[config.mk]
export PLATFORM = asap7
export DESIGN_NAME = pipe_stage_reg
export DESIGN_NICKNAME = d
export VERILOG_FILES = /design/src/rtl/pipe_pkg.sv /design/src/rtl/pipe_slot.sv /design/src/rtl/pipe_stage_reg.sv
export SDC_FILE = /design/constraint.sdc
export NUM_CORES = 1
export LEC_CHECK = 0
export BUFFER_PORTS_ARGS = -buffer_cell BUFx2_ASAP7_75t_R
export CAP_MARGIN = 25
export CORE_MARGIN = 2
export CORE_UTILIZATION = 53
export CORNER = WC
export CTS_CLUSTER_DIAMETER = 20
export CTS_CLUSTER_SIZE = 25
export DETAILED_ROUTE_END_ITERATION = 8
export PLACE_DENSITY = 0.83
export RECOVER_POWER = 25
export SLEW_MARGIN = 0
export SYNTH_ARGS = -nofsm -noshare
export SYNTH_HDL_FRONTEND = slang
export SYNTH_SLANG_ARGS = --single-unit
[constraint.sdc]
# times in ps, capacitances in fF
create_clock -name clk -period 610 [get_ports clk]
set_input_delay 122 -clock clk [delete_from_list [all_inputs] [get_ports clk]]
set_output_delay 122 -clock clk [all_outputs]
set_load 5 [all_outputs]
[src/rtl/pipe_pkg.sv]
// Shared pipeline-stage definitions: per-boundary control widths and the NOP
// control encodings each boundary passes as CTRL_RST to pipe_stage_reg.
package pipe_pkg;

  localparam int IFID_CTRL_W  = 4;
  localparam int IDEX_CTRL_W  = 12;
  localparam int EXMEM_CTRL_W = 8;
  localparam int MEMWB_CTRL_W = 7;

  localparam int IFID_DATA_W  = 64;
  localparam int IDEX_DATA_W  = 96;
  localparam int EXMEM_DATA_W = 64;
  localparam int MEMWB_DATA_W = 64;

  // A NOP is any control word with regWrite/memWrite low; all-zero is the simplest
  localparam logic [IFID_CTRL_W-1:0]  IFID_NOP_CTRL  = '0;
  localparam logic [IDEX_CTRL_W-1:0]  IDEX_NOP_CTRL  = '0;
  localparam logic [EXMEM_CTRL_W-1:0] EXMEM_NOP_CTRL = '0;
  localparam logic [MEMWB_CTRL_W-1:0] MEMWB_NOP_CTRL = '0;

  function automatic logic [1:0] beatCount(input logic mHeld, input logic sHeld);
    return {1'b0, mHeld} + {1'b0, sHeld};
  endfunction

endpackage

[src/rtl/pipe_slot.sv]
// One valid+ctrl+data register. Flush and clear drop the beat and park the
// control field at CTRL_RST; data is only touched by reset and load.
module pipe_slot
  import pipe_pkg::*;
#(
  parameter int                DATA_W   = 64,
  parameter int                CTRL_W   = 8,
  parameter logic [CTRL_W-1:0] CTRL_RST = '0
) (
  input  logic              clk,
  input  logic              resetn,
  input  logic              load,
  input  logic              clear,
  input  logic              flush,
  input  logic [DATA_W-1:0] dataIn,
  input  logic [CTRL_W-1:0] ctrlIn,
  output logic              valid,
  output logic [DATA_W-1:0] data,
  output logic [CTRL_W-1:0] ctrl
);

  // Priority: reset, then flush, then load, then clear
  always_ff @(posedge clk) begin
    if (!resetn) begin
      valid <= 1'b0;
      data  <= '0;
      ctrl  <= CTRL_RST;
    end else if (flush) begin
      valid <= 1'b0;
      ctrl  <= CTRL_RST;
    end else if (load) begin
      valid <= 1'b1;
      data  <= dataIn;
      ctrl  <= ctrlIn;
    end else if (clear) begin
      valid <= 1'b0;
      ctrl  <= CTRL_RST;
    end
  end

endmodule

[src/rtl/pipe_stage_reg.sv]
// Handshaked pipeline register with flush and control bubbling.
// Define PIPE_SKID_EN to add a skid slot so in_ready comes straight from a flop.
module pipe_stage_reg
  import pipe_pkg::*;
#(
  parameter int                DATA_W   = 64,
  parameter int                CTRL_W   = 8,
  parameter logic [CTRL_W-1:0] CTRL_RST = '0
) (
  input  logic              clk,
  input  logic              resetn,
  input  logic              in_valid,
  output logic              in_ready,
  input  logic [DATA_W-1:0] in_data,
  input  logic [CTRL_W-1:0] in_ctrl,
  input  logic              flush,
  output logic              out_valid,
  input  logic              out_ready,
  output logic [DATA_W-1:0] out_data,
  output logic [CTRL_W-1:0] out_ctrl,
  output logic [1:0]        occupancy
);

  logic              mValid;
  logic              mLoad;
  logic              mClear;
  logic [DATA_W-1:0] mDataIn;
  logic [CTRL_W-1:0] mCtrlIn;
  logic              xferIn;
  logic              xferOut;

  assign xferIn    = in_valid && in_ready;
  assign xferOut   = mValid && out_ready;
  assign out_valid = mValid;

  pipe_slot #(.DATA_W(DATA_W), .CTRL_W(CTRL_W), .CTRL_RST(CTRL_RST)) mainSlot (
    .clk    (clk),
    .resetn (resetn),
    .load   (mLoad),
    .clear  (mClear),
    .flush  (flush),
    .dataIn (mDataIn),
    .ctrlIn (mCtrlIn),
    .valid  (mValid),
    .data   (out_data),
    .ctrl   (out_ctrl)
  );

`ifdef PIPE_SKID_EN
  logic              sValid;
  logic              sLoad;
  logic              sClear;
  logic [DATA_W-1:0] sData;
  logic [CTRL_W-1:0] sCtrl;

  assign in_ready = !sValid;

  // S refills M first; while S is full in_ready is low, so no input competes
  always_comb begin
    mLoad   = 1'b0;
    mDataIn = in_data;
    mCtrlIn = in_ctrl;
    sLoad   = 1'b0;
    sClear  = 1'b0;
    if (xferOut && sValid) begin
      mLoad   = 1'b1;
      mDataIn = sData;
      mCtrlIn = sCtrl;
      sClear  = 1'b1;
    end else if (xferIn && (!mValid || out_ready)) begin
      mLoad = 1'b1;
    end else if (xferIn) begin
      sLoad = 1'b1;
    end
  end

  assign mClear = xferOut && !mLoad;

  pipe_slot #(.DATA_W(DATA_W), .CTRL_W(CTRL_W), .CTRL_RST(CTRL_RST)) skidSlot (
    .clk    (clk),
    .resetn (resetn),
    .load   (sLoad),
    .clear  (sClear),
    .flush  (flush),
    .dataIn (in_data),
    .ctrlIn (in_ctrl),
    .valid  (sValid),
    .data   (sData),
    .ctrl   (sCtrl)
  );

  assign occupancy = beatCount(mValid, sValid);
`else
  assign in_ready  = !mValid || out_ready;
  assign mLoad     = xferIn;
  assign mClear    = xferOut && !xferIn;
  assign mDataIn   = in_data;
  assign mCtrlIn   = in_ctrl;
  assign occupancy = beatCount(mValid, 1'b0);
`endif

endmodule

== Word level (Yosys, flattened, before mapping) ==
Cells that the tools add are included.

* Flip-flop bits (word level): 73
* Output and inout bits: 76
* Word-level logic and storage cells: 18

* Muxes and demuxes: 4
* Bitwise gates (word level): 2
* Reductions and logical operators: 9

{| class="wikitable"
|+ Operators by type and width
! kind !! count
|-
| 2-to-1 mux 8 bit || 2
|-
| logical AND 1 bit || 3
|-
| zero test 1 bit || 2
|-
| 2-to-1 mux 1 bit || 2
|-
| inverter 1 bit || 2
|-
| AND reduction 2 bit || 1
|-
| nonzero test 2 bit || 1
|-
| OR reduction 2 bit || 1
|-
| logical OR 1 bit || 1
|}

== Logic depth before layout (Yosys ltp) ==
* Word-level depth: 7
* Mapped depth: 5
* Gate-level depth less buffers: 3

== Hierarchy ==
From an unflattened synthesis, not the netlist that was laid out.

* Cells, all modules: 406
* Area, all modules: 52.619 µm²

{| class="wikitable"
|+ By module, submodules not included
! module !! instances !! cells an instance !! area each (µm²) !! sequential area each (µm²)
|-
| pipe_slot || 1 || 398 || 52.021 || 21.287
|-
| pipe_stage_reg || 1 || 8 || 0.598 || 0.000
|}

== Worst setup path before layout ==
Ideal clock, no wire load.

* Path kind: input -> register
* Start: input in_valid
* End: register mainSlot.data[48]
* Library setup time: 8.5 ps
* Data arrival time: 336.4 ps
* Data required time: 601.5 ps
* Setup slack: 265.1 ps
* Stages on the path: 5
* Cell sequence: OAI21x1 > BUFx5 > OR3x1 > OA211x2 > BUFx2

* Word-level cells in the longest chain between the ends: 2

{| class="wikitable"
|+ Ends and longest elaborated chain
! what !! RTL line !! source
|-
| from (decl) || pipe_stage_reg.sv:12 || <nowiki>input logic in_valid,</nowiki>
|-
| logical AND 1 bit || pipe_stage_reg.sv:32 || <nowiki>assign xferIn = in_valid && in_ready;</nowiki>
|-
| AND reduction 2 bit (no line) || -- ||
|-
| to (signal assigned) || pipe_slot.sv:33 || <nowiki>data <= dataIn;</nowiki>
|-
| to (decl) || pipe_slot.sv:18 || <nowiki>output logic [DATA_W-1:0] data,</nowiki>
|}

No other way between the ends.
A chain may end at the register's enable or synchronous reset.

== Worst setup path after layout ==
* Start: register mainSlot.valid
* End: output in_ready

* Word-level cells in the longest chain between the ends: 2

{| class="wikitable"
|+ Ends and longest elaborated chain
! what !! RTL line !! source
|-
| from (decl) || pipe_slot.sv:17 || <nowiki>output logic valid,</nowiki>
|-
| from (signal assigned) || pipe_slot.sv:25 || <nowiki>valid <= 1'b0;</nowiki>
|-
| from (signal assigned) || pipe_slot.sv:29 || <nowiki>valid <= 1'b0;</nowiki>
|-
| from (signal assigned) || pipe_slot.sv:32 || <nowiki>valid <= 1'b1;</nowiki>
|-
| zero test 1 bit || pipe_stage_reg.sv:94 || <nowiki>assign in_ready = !mValid || out_ready;</nowiki>
|-
| logical OR 1 bit || pipe_stage_reg.sv:94 ||
|-
| to (decl) || pipe_stage_reg.sv:13 || <nowiki>output logic in_ready,</nowiki>
|}

No other way between the ends.

==> results.md <==
* Netlist cell types at 14
* DR vias at 3,477
* Setup Buffers After CTS at 0
* Synth Flop Type: DFFHQNx1
* Crit path from: mainSlot.valid
* Final period util at a little over two thirds
* M3 WL at approximately 440 microns
* Skew-Pair Late Insertion Delay at between 90 and 100 ps
* DR WL M4 at about 180 microns
* Routed Antenna Nets at 0
* Cell area after layout at 54.6 sq um
* Power Density at ~4600 nW/um^2
* Ys async rst share at 0%
* Setup violators final at 0
* Leading post-synthesis cells by cell area: DFFHQNx1 (45%), OA211x2 (16%), BUFx2 (14%)
* Hold WC Path Type: in2reg
* Reg clk slew, reported paths at 54 ps
* CTS Buffer Depth at 2
* Initial Utilization at 54.8%
* IO Count at 153
* Register area share after synthesis at approximately 45%
* LEAKAGE at 677 nW
* Max_slew headroom at 30.9%
* Die footprint at about 180 sq um
* Gate count of the mapped netlist at ~400
* First-pass GRT wire length at 1690 microns
* Gr ovfl total at 0
* Setup_tns at 0 ps
* Final net count at 538
* Global Route Usage Sum at 7.36%
* Clock sink count at 73
* Crit path DAT at 309 ps
* Post-Route Skew at roughly 6.4 ps
* Total power at 0.250 mW
* Top Layer Used: M5
* CTS Buf Count at 9
* Worst r2r path cells at 4
* FP Rows at 34
* Yosys top cell area share at between 40% and 50%
* DR pass1 iterations at 4
* Max-Cap Viols at 0
* Crit path max fanout at 5
* Seq cells post-synth at between 70 and 80
* VDD IR-drop max at between 0.0015 and 0.002 V
* Layout area overhead at 16.2%
* Layout cell share with drive strength beyond 1 at about half
* Number of H-tree levels at 3
* Worst-margin pin slew at ~220 ps
* Critical Path End Type: output pin
* Iter 0 DRT Violations at 42
* CTS Hold Bufs at 0
* Synth area leader: DFFHQNx1
* Die Span X at between 10 and 15 microns
* Fmax at around 2300 MHz
* DRT Wirelength at between 1000 and 1500 microns
* Wl on M2 at 371 microns
* RSZ-0062 raised after global routing: false
* GPL Wtd Cong at 0.551
* Crit path to: in_ready
* Worst Setup Start Kind: flop
* Number of vias per cell at roughly 6.5
* Fin crit period at ~430 ps
* Critical path class: reg2out
* Avg WL per Cell at about 2.1 microns
* Number of diodes at 0
* Final Max Slew Viols at 0
* Placed Instance Area at around 53 sq um
* # DRC at 0
* CP Data Required Time at 488 ps
* Top cells by count, synth: BUFx2 (92), INVx1 (76), DFFHQNx1 (73)
* PostCTS Resize Cnt at 0
* Syn nets at approximately 470
* Detailed-placement wirelength estimate at approximately 850 microns
* Vias in the first global route at 3,310
* Fill cell count at approximately 450
* Core Footprint at ~86 sq um
* Final Hold Fails at 0
* # port buffers at about 150
* CTS tree: done
* RR Endpoint: mainSlot.data[8]
* Largest net degree at the start of global routing at 65
* Yosys warns at 1
* Hold Slack at roughly 49 ps
* Post-synthesis average cell area at 0.119 sq um
* Die height at about 13 microns
* Top-count cell post-synth: BUFx2
* Mapped cell area at ~47 sq um
* Status: complete, no violations
* Root Driver: BUFx2
* Reg-to-reg startpoint: mainSlot.valid
* Reg2Reg Setup Slack at roughly 190 ps
==> where the power goes <==
part	switching (mW)	internal, mW	leakage (nW)
clock	0.0359	0.0399	30.6
sequential	0.00196	0.119	199
combinational	0.0297	0.0221	447
total	0.0676	0.181	677
==> worst min path at each step <==
stage,slack (ps),to,cells past startpoint,start
2_1_floorplan,137,mainSlot.valid,2,mainSlot.valid
3_3_place_gp,99,mainSlot.ctrl[7],2,mainSlot.ctrl[7]
3_5_place_dp,100,mainSlot.ctrl[0],2,mainSlot.ctrl[0]
4_1_cts,46,mainSlot.ctrl[1],2,in_ctrl[1]
5_1_grt,38,mainSlot.ctrl[1],2,in_ctrl[1]
6_report,49,mainSlot.ctrl[1],2,in_ctrl[1]
==> critical path: stages (launching register included) <==
cell	delay, ps
DFFHQNx1	112
NOR2x1	41
INVx1	19
BUFx2	44
==> sequential cells by signal (all words and copies together), names as in the netlist <==
name and flops:
mainSlot.ctrl 8, mainSlot.data 64, mainSlot.valid 1
==> through the flow <==
step | std cells | setup slack (ps) | utilization, %
finish | 533 | 179 | 63.7
floorplan | 394 | 265 | -
CTS | 533 | 175 | 63.7
detailed placement | 518 | 163 | 61.7
global route | 533 | 160 | 63.7
global placement | 518 | 167 | 61.7
==> cell usage in the layout (no fill, tap or decap) <==
master / instances
BUFx24: 1
BUFx4f: 1
BUFx10: 2
INVx1: 76
BUFx6f: 1
DFFHQNx1: 73
TIELOx1: 1
AND2x2: 2
AO32x1: 8
OA211x2: 63
BUFx2: 163
BUFx3: 2
OA21x2: 4
AND3x1: 2
AO21x1: 1
OR3x1: 63
OAI21x1: 1
NOR2x1: 1
==> per-layer routing <==
layer	GRT usage, %	vias up
M7	0	-
M6	0	0
M5	4.68	0
M4	5.62	94
M3	12.1	300
M2	14.4	1721
M1	-	1362
==> kinds of logic (layout without fill, tap and decap cells) <==
kind of cell,after synthesis,count (layout),synth area share (%)
other,1,1,0.0930
buffers and inverters,175,246,23.1
DFF,73,73,45.3
AOI/OAI and AO/OA,77,77,18.9
and+or+nand+nor,68,68,12.7
==> cell type report <==
| class | count | area (sq um) | share of cell area [%] |
|---|---|---|---|
| clock buffer | 15 | 1.76 | 3.23 |
| inverter | 76 | 3.32 | 6.08 |
| multi-input combinational | 145 | 14.8 | 27.2 |
| sequential | 73 | 21.3 | 39.0 |
| tap | 68 | 1.98 | 3.63 |
| tie | 1 | 0.0437 | 0.0800 |
| timing repair buffer | 155 | 11.4 | 20.9 |
(Power assumes the default switching activity.)
